--- config.mk ---
export PLATFORM = ihp-sg13g2
export DESIGN_NAME = wave_program_scheduler
export DESIGN_NICKNAME = d
export VERILOG_FILES = /design/src/rtl/wave_program_scheduler.sv
export SDC_FILE = /design/constraint.sdc
export NUM_CORES = 2
export LEC_CHECK = 0
export BUFFER_PORTS_ARGS = -buffer_cell sg13g2_buf_2
export CORE_MARGIN = 30
export CORE_UTILIZATION = 41
export DETAILED_ROUTE_END_ITERATION = 7
export PLACE_DENSITY = 0.64
export RECOVER_POWER = 25
export REMOVE_ABC_BUFFERS = 1
export SLEW_MARGIN = 10
export SYNTH_ARGS = -nofsm -noshare
export SYNTH_HDL_FRONTEND = slang
export SYNTH_SLANG_ARGS = --single-unit
export TNS_END_PERCENT = 20
--- constraint.sdc ---
create_clock -name clk -period 1.6 [get_ports clk]
set_clock_uncertainty 0.15 [all_clocks]
set_input_delay 0.24 -clock clk [delete_from_list [all_inputs] [get_ports clk]]
set_output_delay 0.24 -clock clk [all_outputs]
set_load 0.1 [all_outputs]
--- src/rtl/wave_program_scheduler.sv ---
`default_nettype none
// ============================================================================
// Module   : wave_program_scheduler
// Purpose  : Slot sequencer for the x/y wave-generator pair. Keeps up to
//            NUM_SLOTS x/y programs in a double-buffered store (shadow
//            written by cfg_*, active presented). Rotates through the active
//            slots, one frame per slot. Each frame is one LOAD cycle with the
//            generators held in reset, then FRAME_CYCLES RUN cycles.
// Revision : 1.0  initial release
// ----------------------------------------------------------------------------
// Ports
//   clk, reset       clock, synchronous active-high reset
//   enable           1 = rotate slots, 0 = park generators in reset
//   slot_count       active slot count (0 -> 1, > NUM_SLOTS -> NUM_SLOTS)
//   cfg_we           write one opcode/param entry into the shadow bank
//   cfg_slot/axis/idx  target of the write (axis 0 = x, 1 = y)
//   cfg_instr/param  3-bit opcode and 8-bit parameter written
//   cfg_commit       request a shadow -> active copy
//   x/y_instr_flat   opcodes, entry i at [3i+:3]
//   x/y_params_flat  params, entry i at [8i+:8]
//   gen_reset        reset to both generators
//   cur_slot         slot currently presented
//   frame_start      pulse on the first RUN cycle of each frame
//   commit_pending   commit requested but not yet applied
// ============================================================================
module wave_program_scheduler #(
  parameter int NUM_SLOTS    = 4,
  parameter int FRAME_CYCLES = 1024,
  localparam int SW = $clog2(NUM_SLOTS),
  localparam int TW = $clog2(FRAME_CYCLES)
) (
  input  logic          clk,
  input  logic          reset,
  input  logic          enable,
  input  logic [SW:0]   slot_count,
  input  logic          cfg_we,
  input  logic [SW-1:0] cfg_slot,
  input  logic          cfg_axis,
  input  logic [1:0]    cfg_idx,
  input  logic [2:0]    cfg_instr,
  input  logic [7:0]    cfg_param,
  input  logic          cfg_commit,
  output logic [11:0]   x_instr_flat,
  output logic [31:0]   x_params_flat,
  output logic [11:0]   y_instr_flat,
  output logic [31:0]   y_params_flat,
  output logic          gen_reset,
  output logic [SW-1:0] cur_slot,
  output logic          frame_start,
  output logic          commit_pending
);

  // One slot's program packed as {y_params, y_instr, x_params, x_instr}.
  localparam int PW          = 88;
  localparam int X_INSTR_LSB = 0;
  localparam int X_PARAM_LSB = 12;
  localparam int Y_INSTR_LSB = 44;
  localparam int Y_PARAM_LSB = 56;

  typedef enum logic [1:0] {
    S_IDLE = 2'd0,
    S_LOAD = 2'd1,
    S_RUN  = 2'd2
  } state_t;

  logic [PW-1:0] shadow [NUM_SLOTS];
  logic [PW-1:0] active [NUM_SLOTS];

  state_t        state, state_nx;
  logic [TW-1:0] timer, timer_nx;
  logic [SW-1:0] slot_nx;
  logic [PW-1:0] prog, prog_nx;
  logic          gen_reset_nx;
  logic          frame_start_nx;
  logic          pending_nx;

  logic          at_end;
  logic [SW:0]   eff_count;
  logic [SW:0]   succ;
  logic [SW-1:0] wrap_slot;
  logic [SW-1:0] load_slot;
  logic [PW-1:0] load_prog;
  logic          apply_copy;
  logic [6:0]    instr_off;
  logic [6:0]    param_off;

  assign x_instr_flat  = prog[X_INSTR_LSB +: 12];
  assign x_params_flat = prog[X_PARAM_LSB +: 32];
  assign y_instr_flat  = prog[Y_INSTR_LSB +: 12];
  assign y_params_flat = prog[Y_PARAM_LSB +: 32];

  assign at_end = (state == S_RUN) && (timer == TW'(FRAME_CYCLES - 1));

  always_comb begin
    eff_count = slot_count;
    if (slot_count == '0)
      eff_count = (SW+1)'(1);
    else if (slot_count > (SW+1)'(NUM_SLOTS))
      eff_count = (SW+1)'(NUM_SLOTS);
  end

  // ">=" rather than "==" so a slot_count shrunk below cur_slot+1 wraps to 0.
  assign succ      = {1'b0, cur_slot} + (SW+1)'(1);
  assign wrap_slot = (succ >= eff_count) ? '0 : succ[SW-1:0];

  // A commit lands immediately in IDLE, otherwise only on a boundary that is
  // actually taken (enable low wins over the boundary and leaves it pending).
  assign apply_copy = (commit_pending || cfg_commit) &&
                      ((state == S_IDLE) || (at_end && enable));

  // Flats come from the post-commit bank: on a copy edge the active bank has
  // not been updated yet, so read the (pre-write) shadow directly.
  assign load_slot = (state == S_IDLE) ? '0 : wrap_slot;
  assign load_prog = apply_copy ? shadow[load_slot] : active[load_slot];

  assign instr_off = (cfg_axis ? 7'(Y_INSTR_LSB) : 7'(X_INSTR_LSB)) + 7'(cfg_idx) * 7'd3;
  assign param_off = (cfg_axis ? 7'(Y_PARAM_LSB) : 7'(X_PARAM_LSB)) + 7'(cfg_idx) * 7'd8;

  always_comb begin
    state_nx       = state;
    timer_nx       = timer;
    slot_nx        = cur_slot;
    prog_nx        = prog;
    frame_start_nx = 1'b0;
    case (state)
      S_IDLE: begin
        if (enable) begin
          state_nx = S_LOAD;
          slot_nx  = '0;
          prog_nx  = load_prog;
          timer_nx = '0;
        end
      end
      S_LOAD: begin
        timer_nx = '0;
        if (!enable) begin
          state_nx = S_IDLE;
        end else begin
          state_nx       = S_RUN;
          frame_start_nx = 1'b1;
        end
      end
      S_RUN: begin
        if (!enable) begin
          state_nx = S_IDLE;
          timer_nx = '0;
        end else if (at_end) begin
          state_nx = S_LOAD;
          slot_nx  = wrap_slot;
          prog_nx  = load_prog;
          timer_nx = '0;
        end else begin
          timer_nx = timer + TW'(1);
        end
      end
      default: begin
        state_nx = S_IDLE;
        timer_nx = '0;
      end
    endcase
    gen_reset_nx = (state_nx != S_RUN);
    if (apply_copy)
      pending_nx = 1'b0;
    else if (cfg_commit)
      pending_nx = 1'b1;
    else
      pending_nx = commit_pending;
  end

  always_ff @(posedge clk) begin
    if (reset) begin
      state          <= S_IDLE;
      timer          <= '0;
      cur_slot       <= '0;
      prog           <= '0;
      gen_reset      <= 1'b1;
      frame_start    <= 1'b0;
      commit_pending <= 1'b0;
    end else begin
      state          <= state_nx;
      timer          <= timer_nx;
      cur_slot       <= slot_nx;
      prog           <= prog_nx;
      gen_reset      <= gen_reset_nx;
      frame_start    <= frame_start_nx;
      commit_pending <= pending_nx;
    end
  end

  // Program banks. The copy reads shadow before this edge's write lands.
  always_ff @(posedge clk) begin
    if (reset) begin
      for (int i = 0; i < NUM_SLOTS; i++) begin
        shadow[i] <= '0;
        active[i] <= '0;
      end
    end else begin
      if (apply_copy)
        active <= shadow;
      if (cfg_we) begin
        shadow[cfg_slot][instr_off +: 3] <= cfg_instr;
        shadow[cfg_slot][param_off +: 8] <= cfg_param;
      end
    end
  end

endmodule
`default_nettype wire

--- ihp-sg13g2_excerpts/config.mk ---
# Excerpt of ihp-sg13g2/config.mk
# A value set with ?= is a default, which the design's own settings replace.
export DONT_USE_CELLS += \
sg13g2_lgcp_1 \
sg13g2_sighold \
sg13g2_slgcp_1 \
sg13g2_dfrbp_2
export IO_PLACER_V ?= Metal2
export IO_PLACER_H ?= Metal3
export MIN_ROUTING_LAYER    ?= Metal2
export MAX_ROUTING_LAYER    ?= Metal5
--- ihp-sg13g2_excerpts/tech.lef ---
# Excerpt of ihp-sg13g2/lef/sg13g2_tech.lef
LAYER Metal1
  TYPE ROUTING ;
  DIRECTION HORIZONTAL ;
  PITCH 0.42 ;
  WIDTH 0.16 ;
END Metal1
LAYER Metal2
  TYPE ROUTING ;
  DIRECTION VERTICAL ;
  PITCH 0.48 ;
  WIDTH 0.20 ;
END Metal2
LAYER Metal3
  TYPE ROUTING ;
  DIRECTION HORIZONTAL ;
  PITCH 0.42 ;
  WIDTH 0.20 ;
END Metal3
LAYER Metal4
  TYPE ROUTING ;
  DIRECTION VERTICAL ;
  PITCH 0.48 ;
  WIDTH 0.20 ;
END Metal4
LAYER Metal5
  TYPE ROUTING ;
  DIRECTION HORIZONTAL ;
  PITCH 0.42 ;
  WIDTH 0.20 ;
END Metal5
# Excerpt of ihp-sg13g2/lef/sg13g2_stdcell.lef
SITE CoreSite
  CLASS CORE ;
  SIZE 0.48 BY 3.78 ;
END CoreSite
--- ihp-sg13g2_excerpts/setRC.tcl ---
# Excerpt of ihp-sg13g2/setRC.tcl
# kohm/um and pF/um, for estimates until the routed wires are extracted.
set_layer_rc -layer Metal2 -resistance 2.53519E-03 -capacitance 1.69121E-04
set_layer_rc -layer Metal3 -resistance 1.54329E-03 -capacitance 1.82832E-04
set_layer_rc -layer Metal4 -resistance 6.31424E-04 -capacitance 1.66454E-04
set_layer_rc -layer Metal5 -resistance 6.84051E-04 -capacitance 8.57431E-05
set_wire_rc -signal -resistance 2.07259E-03 -capacitance 1.73072E-04
set_wire_rc -clock -resistance 2.48603E-03 -capacitance 1.44812E-04
--- ihp-sg13g2_excerpts/cells.lib ---
/* Excerpt of the cell library that the flow read, with its values unchanged. It holds, for a
   selection of cell families, the type with the most total area after synthesis. Some cells of the
   worst setup path after synthesis are included. Delay tables are given for some arcs of that path.
   Of an arc's conditions, only those that set its delay on the path are kept. Other cells,
   attributes and tables are omitted. */
/* ihp-sg13g2/lib/sg13g2_stdcell_typ_1p20V_25C.lib */
library (sg13g2_stdcell_typ_1p20V_25C) {
  delay_model : table_lookup;
  capacitive_load_unit (1,pf);
  leakage_power_unit : "1pW";
  time_unit : "1ns";
  voltage_unit : "1V";
  input_threshold_pct_fall : 50;
  input_threshold_pct_rise : 50;
  nom_temperature : 25;
  nom_voltage : 1.2;
  output_threshold_pct_fall : 50;
  output_threshold_pct_rise : 50;
  slew_lower_threshold_pct_fall : 20;
  slew_lower_threshold_pct_rise : 20;
  slew_upper_threshold_pct_fall : 80;
  slew_upper_threshold_pct_rise : 80;
  operating_conditions (sg13g2_stdcell_typ_1p20V_25C) {
    process : 1;
    temperature : 25;
    voltage : 1.2;
  }
  lu_table_template (TIMING_DELAY_7x7ds1) {
    variable_1 : input_net_transition;
    variable_2 : total_output_net_capacitance;
  }
  cell (sg13g2_a21oi_1) {
    area : 9.072;
    cell_leakage_power : 114.477;
    pin (Y) {
      direction : "output";
      function : "!((A1*A2)+B1)";
    }
    pin (A1) {
      direction : "input";
      capacitance : 0.00301392;
    }
    pin (A2) {
      direction : "input";
      capacitance : 0.00304949;
    }
    pin (B1) {
      direction : "input";
      capacitance : 0.00287829;
    }
  }
  cell (sg13g2_a221oi_1) {
    area : 14.5152;
    pin (Y) {
      direction : "output";
      function : "!((A1*A2)+(B1*B2)+C1)";
      timing () {
        related_pin : "C1";
        timing_sense : negative_unate;
        timing_type : combinational;
        when : "(!A1 * !A2 * B1 * !B2)";
        cell_fall (TIMING_DELAY_7x7ds1) {
          index_1 ("0.0186, 0.0966, 0.174, 0.3294, 0.6408, 1.263, 2.5074");
          index_2 ("0.001, 0.0234, 0.039, 0.0648, 0.108, 0.18, 0.3");
          values ( \
            "0.0251661, 0.0766591, 0.111326, 0.168722, 0.264718, 0.424709, 0.691215", \
            "0.0502462, 0.123242, 0.160686, 0.219104, 0.315089, 0.474931, 0.74202", \
            "0.0637931, 0.158347, 0.202122, 0.265656, 0.364101, 0.52419, 0.790467", \
            "0.0815354, 0.211204, 0.267073, 0.344023, 0.454387, 0.620766, 0.887927", \
            "0.104704, 0.288325, 0.364567, 0.465874, 0.603414, 0.796157, 1.0811", \
            "0.132301, 0.394867, 0.504128, 0.643297, 0.830224, 1.07615, 1.41609", \
            "0.161733, 0.529665, 0.689672, 0.893531, 1.15271, 1.49212, 1.93593" \
          );
        }
      }
    }
    pin (A1) {
      direction : "input";
      capacitance : 0.00296655;
    }
    pin (A2) {
      direction : "input";
      capacitance : 0.00300247;
    }
    pin (B1) {
      direction : "input";
      capacitance : 0.00292453;
    }
    pin (B2) {
      direction : "input";
      capacitance : 0.00302059;
    }
    pin (C1) {
      direction : "input";
      capacitance : 0.0028559;
    }
  }
  cell (sg13g2_dfrbpq_1) {
    area : 48.9888;
    cell_leakage_power : 510.516;
    pin (Q) {
      direction : "output";
      function : "IQ";
    }
    pin (CLK) {
      direction : "input";
      capacitance : 0.00276968;
    }
    pin (D) {
      direction : "input";
      capacitance : 0.00141962;
    }
    pin (RESET_B) {
      direction : "input";
      capacitance : 0.00508666;
    }
    ff (IQ,IQN) {
      clear : "RESET_B'";
      clocked_on : "CLK";
      next_state : "D";
    }
  }
  cell (sg13g2_nand2_1) {
    area : 7.2576;
    cell_leakage_power : 81.2456;
    pin (Y) {
      direction : "output";
      function : "!(A*B)";
    }
    pin (A) {
      direction : "input";
      capacitance : 0.00288593;
    }
    pin (B) {
      direction : "input";
      capacitance : 0.00297812;
    }
  }
  cell (sg13g2_o21ai_1) {
    area : 9.072;
    pin (Y) {
      direction : "output";
      function : "!((A1+A2)*B1)";
      timing () {
        related_pin : "A2";
        timing_sense : negative_unate;
        timing_type : combinational;
        cell_rise (TIMING_DELAY_7x7ds1) {
          index_1 ("0.0186, 0.0966, 0.174, 0.3294, 0.6408, 1.263, 2.5074");
          index_2 ("0.001, 0.0234, 0.039, 0.0648, 0.108, 0.18, 0.3");
          values ( \
            "0.0584838, 0.216364, 0.323736, 0.501108, 0.797254, 1.29094, 2.11355", \
            "0.0878974, 0.251992, 0.359716, 0.537206, 0.834034, 1.32767, 2.1505", \
            "0.108542, 0.286795, 0.394957, 0.572486, 0.869307, 1.3633, 2.186", \
            "0.138326, 0.351492, 0.466028, 0.646014, 0.942668, 1.43697, 2.25916", \
            "0.182284, 0.454787, 0.590403, 0.787454, 1.09313, 1.58775, 2.4096", \
            "0.246029, 0.602823, 0.773941, 1.01491, 1.36082, 1.8818, 2.7062", \
            "0.341258, 0.812032, 1.03885, 1.34698, 1.78162, 2.39048, 3.28783" \
          );
        }
      }
    }
    pin (A1) {
      direction : "input";
      capacitance : 0.00337155;
    }
    pin (A2) {
      direction : "input";
      capacitance : 0.0033406;
    }
    pin (B1) {
      direction : "input";
      capacitance : 0.00320963;
    }
  }
}
# == Yosys cells after proc, flatten, opt, wreduce, memory -nomap -nowiden ==
# Cells that the tools add are included.
# totals
input_bits,24
out_inout_bits,93
ff_bits,809
elab_cells,90
# op_classes
reduce_logical,12
n_bitwise,3
muxes,37
add_sub_neg,6
magnitude_cmp,5
mul,1
eq_ne,7
n_shift,4
# ops
operator,count
$mux W88,10
$bwmux W352,2
$bmux W88 S2,2
$demux W88 S2,2
$pmux W88 S2,1
$shift A3 B9 Y88 const A,1
$shift A8 B9 Y88 const A,1
$shiftx A3 B9 Y88,1
$shiftx A8 B9 Y88,1
$mux W10,3
$pmux W10 S2,1
$mux W2,9
$neg A7 Y9,2
$mux W6,2
$add A10 B1 Y10 const B,1
$eq A10 B10 Y1 const B,1
$ne A2 B2 Y1 const B,4
$add A6 B4 Y7,1
$add A6 B5 Y7,1
$ge A3 B3 Y1 const B,2
$mux W3,2
$not A2 Y3,2
$pmux W2 S3,1
$logic_and A1 B1 Y1,4
16 further kinds,18

# == Longest topological paths before layout ==
# logic_depth
ltp_word,14
ltp_mapped,11
ltp_nobuf,6

# == Worst setup path after synthesis ==
# No wires, ideal clock.
# synth_timing
path_type,reg-to-reg
from,reg commit_pending
to,reg prog[57]
synth_period_minus_slack_ps,1763
n_path_buf,3
stages_incl_launch_ff,10
setup_slack_ps,-163
setup_time_ps,135
arrival_time_ps,1479
required_ps,1315
cell_sequence,dfrbpq_1 -> or2_1 -> and3_1 -> a21o_2 -> buf_16 -> buf_16 -> buf_16 -> mux4_1 -> o21ai_1 -> a221oi_1
# synth_via
elab_chain_cells,6
word_cells_on_any_way,7
cone_classes,5 x mux; 2 x reduce/logical
# synth_lines
item,line_no,rtl
from (decl),50,output logic commit_pending
from (signal assigned),186,commit_pending <= pending_nx;
$logic_or A1 B1 Y1 *,108,assign apply_copy = (commit_pending || cfg_commit) &&
$logic_and A1 B1 Y1 *,108,
$mux W88 *,114,assign load_prog = apply_copy ? shadow[load_slot] : active[load_slot];
$mux W88,147,end else if (at_end) begin
$mux W88,144,if (!enable) begin
$pmux W88 S2 *,125,case (state)
to (signal assigned),183,prog <= prog_nx;
to (decl),72,"logic [PW-1:0] prog, prog_nx;"
# Every way passes the cells marked *; elsewhere a longest branch is shown, timed or not. The select of a mux whose other input is x is not followed.
# A chain may end at the register's enable or synchronous reset.

# == Use of the excerpt's cells after synthesis ==
# synth_cell_usage
cell,count,total_area_um2
dfrbpq_1,809,39631.9
a21oi_1,727,6595.3
nand2_1,691,5015.0
o21ai_1,162,1469.7
a221oi_1,88,1277.3
other types (28),1480,15206.3
total,3957,69195.5

# == Cell delays on the worst setup path before layout ==
# No wires, ideal clock.
# synth_launch
path_type,reg-to-reg
launch_clk_at_ns,0.0000
# synth_arcs
cell,pins,edge_in_out,input_slew_ns,load_cap_pF,arc_delay_ns,t_out_ns
dfrbpq_1,CLK->Q,rise->rise,0.0000,0.1055,0.4402,0.4402
or2_1,A->X,rise->rise,0.4321,0.0051,0.1807,0.6209
and3_1,B->X,rise->rise,0.0444,0.0060,0.1262,0.7471
a21o_2,A2->X,rise->rise,0.0441,0.0173,0.1289,0.8760
buf_16,A->X,rise->rise,0.0539,0.0956,0.0919,0.9678
buf_16,A->X,rise->rise,0.0388,0.1130,0.0880,1.0558
buf_16,A->X,rise->rise,0.0424,0.0983,0.0868,1.1427
mux4_1,S0->X,rise->fall,0.0390,0.0032,0.2130,1.3557
o21ai_1,A2->Y,fall->rise,0.0402,0.0029,0.0804,1.4361
a221oi_1,C1->Y,rise->fall,0.0691,0.0014,0.0427,1.4787
# synth_path_end
arrival_time_ns,1.4787
required_ns,1.3154
setup_slack_ns,-0.1633

==> metrics.csv <==
stage,metric,value,unit
critical_path,cp_data_arrival_time,1760,ps
flow_run,max_cap_violations,0,
critical_path,cp-end-kind,flip-flop,
sta,setup_tns,-6900,ps
synth,synth_ff_type,dfrbpq_1,
detailed_routing,postRouteAntennaNets,0,
critical_path,cp.required,1670,ps
synth,syn_area,0.0692,mm2
cts,cts_tree,done,
synth,syn_avg_cell_area,17.5,um2
sta,fmax,595,MHz
critical_path,cpMostUsedCell,buf_1,
cts,cts_buffers,119,
synth,synthCells,3957,
floorplan,core,0.168,mm2
global_route,grt_pass1_vias,31296,
synth,synthTopCellsByCount,"dfrbpq_1 (809), a21oi_1 (727), nand2_1 (691), nor2_1 (597), buf_1 (207)",
cells_and_area,drive_gt1_frac,0.163,
global_route,overflow,0,
floorplan,dieArea,0.222,mm2
cts,clock_latency,360,ps
cells_and_area,fin_area,0.0920,mm2
sta,setup_slack,-80.9,ps
placed_design,dp_hpwl,115000,um
synth,synth_cell_type_count,33,
cts,cts_buffer_depth,3,
floorplan,top_level_ports,117,
cells_and_area,area_growth_syn_to_layout,33.0,%
sta,fin_crit,1680,ps
critical_path,critPathTopFamily,buffers and inverters,
sta,final_max_slew_viol_count,0,
floorplan,die_x,471,um
global_route,grt_max_degree,17,
floorplan,initial_utilization,0.413,
floorplan,rows,108,
cts,clkTransAtPathRegs,30,ps
placed_design,gp_congestion,0.487,
synth,ys_top_cells_by_area,"dfrbpq_1 (57%), a21oi_1 (9.5%), nand2_1 (7.2%), nor2_1 (6.3%), mux4_1 (4.8%)",
sta,min_period_over_period,1.05,
cells_and_area,final_nets,5546,
global_route,antenna_found_initial,0,
synth,yosysTopAreaCellShare,0.573,
cts,h-tree-depth,4,
global_route,grt_pass1_wl,225000,um
detailed_routing,drc_errors,0,
floorplan,fp.dieH,471,um
run_status,status,"complete, but fails checks",
placed_design,dpl_cell_area,0.0818,mm2
placed_design,io_buffer_count,116,
detailed_routing,vias,30900,
critical_path,crit_chain,dlygate4sd3_1 -> buf_1 -> buf_1 -> buf_1 -> buf_8 -> buf_1 -> a21oi_1 -> o21ai_1 -> a221oi_1,
detailed_routing,viasPerCell,5.59,
pwr,power.leakage,5370,nW
run_status,violations,"fanout limit, setup timing",
critical_path,cp_slowest_cell,buf_1,
detailed_routing,avgRoutedWirePerCell,27.3,um
sta,rsz0062_at_grt,true,
sta,drv_fanout,1,
floorplan,taps,0,
critical_path,cp_max_fo,8,
detailed_routing,firstDrtPassIters,4,
detailed_routing,drt-total-wl,151000,um
detailed_routing,dr.first_iter.drc_count,1518,
synth,synth_warnings,1,
critical_path,worst_path_largest_cell_delay,380,ps
pwr,vdd_drop_max,13200,uV
synth,ys_ff_latch,809,
cts,cts_root_buf,buf_16,
synth,synth-seq-area-share,0.573,
cts,cts_num_sinks,809,
critical_path,cp-start-kind,input port,
critical_path,path_class,in2reg,
worst_hold_path,min_path_type,in2reg,
critical_path,path_buf_inv,6,
sta,setup_viol,233,
pwr,powerDensity,543,mW/mm2
synth,yosysTopAreaCell,dfrbpq_1,
sta,worst_pin_slew,417,ps
cells_and_area,diodes,0,
pwr,total_power,50.0,mW
sta,max-slew-margin-rel,0.834,
global_route,grt_usage,0.0853,
sta,hold_violations,0,
synth,synth_most_common_cell,dfrbpq_1,
==> final cells by class <==
cell class                      instances  area, um2
Fill cell                            8865      75500
Sequential cell                       809      39600
Multi-Input combinational cell       2669      26100
Timing Repair Buffer                 1021      14000
Clock buffer                          130       5900
Tie cell                              809       5870
Inverter                               93        506
Clock inverter                          1       5.44
==> where the power goes <==
part	switching (mW)	internal [mW]
Combinational	2.35	1.91
Clock	6.16	11.8
Sequential	0.110	27.7
Total	8.62	41.4
==> cell usage in the layout (no fill, tap or decap), types with 2 or more instances in the layout <==
cell / Yosys / final
inv_1: 93 / 94
and3_1: 3 / 3
mux2_1: 3 / 3
dlygate4sd3_1: 0 / 5
and2_1: 188 / 186
nor2_2: 2 / 17
nand2b_1: 15 / 14
or3_1: 3 / 2
buf_4: 24 / 70
a21oi_2: 0 / 181
mux4_1: 88 / 88
buf_2: 110 / 250
a221oi_1: 88 / 88
buf_16: 7 / 218
nor3_1: 43 / 42
nor2_1: 597 / 582
nand3_1: 16 / 16
o21ai_1: 162 / 162
buf_1: 207 / 472
and2_2: 0 / 2
a21oi_1: 727 / 546
a22oi_1: 6 / 6
nand2_1: 691 / 671
or2_1: 5 / 5
nand3b_1: 3 / 3
nand2_2: 0 / 20
tiehi: 1 / 809
nor2b_1: 22 / 22
buf_8: 37 / 136
dfrbpq_1: 809 / 808
==> state kept, by name, summed over array words and instances, names as in the netlist <==
| register | flops |
|---|---|
| timer | 10 |
| frame_start | 1 |
| cur_slot | 2 |
| commit_pending | 1 |
| shadow | 352 |
| active | 352 |
| gen_reset | 1 |
| prog | 88 |
| state | 2 |
==> through the flow <==
stage	worst slack, ps	instances	util	hold WS [ps]
global placement	-308	5341	0.488	127
finish	-80.9	5532	0.549	82.5
detailed placement	-299	5345	0.488	132
CTS	-113	5496	0.532	3.68
floorplan	-6770	4380	-	116
global route	-199	5532	0.549	27.9
==> cell families after synthesis <==
family / synth area share
simple gates: 0.176
mux: 0.0492
other cells: 0.000105
compound gates: 0.136
xor+xnor: 0.000210
flops: 0.573
buf+inv: 0.0657
==> metal layers <==
layer,vias to the layer above,wire length [um],part of all wire,GRT usage
Metal5,-,0,0,0
Metal4,0,2560,0.017,0.000785
Metal3,478,66900,0.44,0.140
Metal2,14098,81500,0.54,0.207
Metal1,16324,-,-,-
==> worst paths after layout <==
| check | start | endpoint | slack (ps) | cells past startpoint |
|---|---|---|---|---|
| min | slot_count[2] | cur_slot[1] | 80 | 5 |
| min reg2reg | active[242] | active[242] | 140 | 2 |
| max | reset | prog[38] | -80 | 9 |
| max reg2reg | timer[2] | prog[53] | -60 | 13 |
==> worst register-to-register path: stages (launching register included) <==
cell and delay, ps:
dfrbpq_1 180, nand4_1 110, buf_2 110, nor3_2 90, o21ai_1 90, buf_4 100, buf_8 70, nand2b_2 130
buf_8 110, buf_16 80, buf_4 80, buf_16 70, o21ai_1 90, a221oi_1 60
==> timing repair <==
action	4_1_cts	5_1_grt
setup buffers	15	40
endpoints found under the hold margin	4	0
pin swaps	25	140
setup endpoints to repair	323	411
hold buffers	5	0
gates resized for setup	131	364
Power figures use the tool's default switching activity.
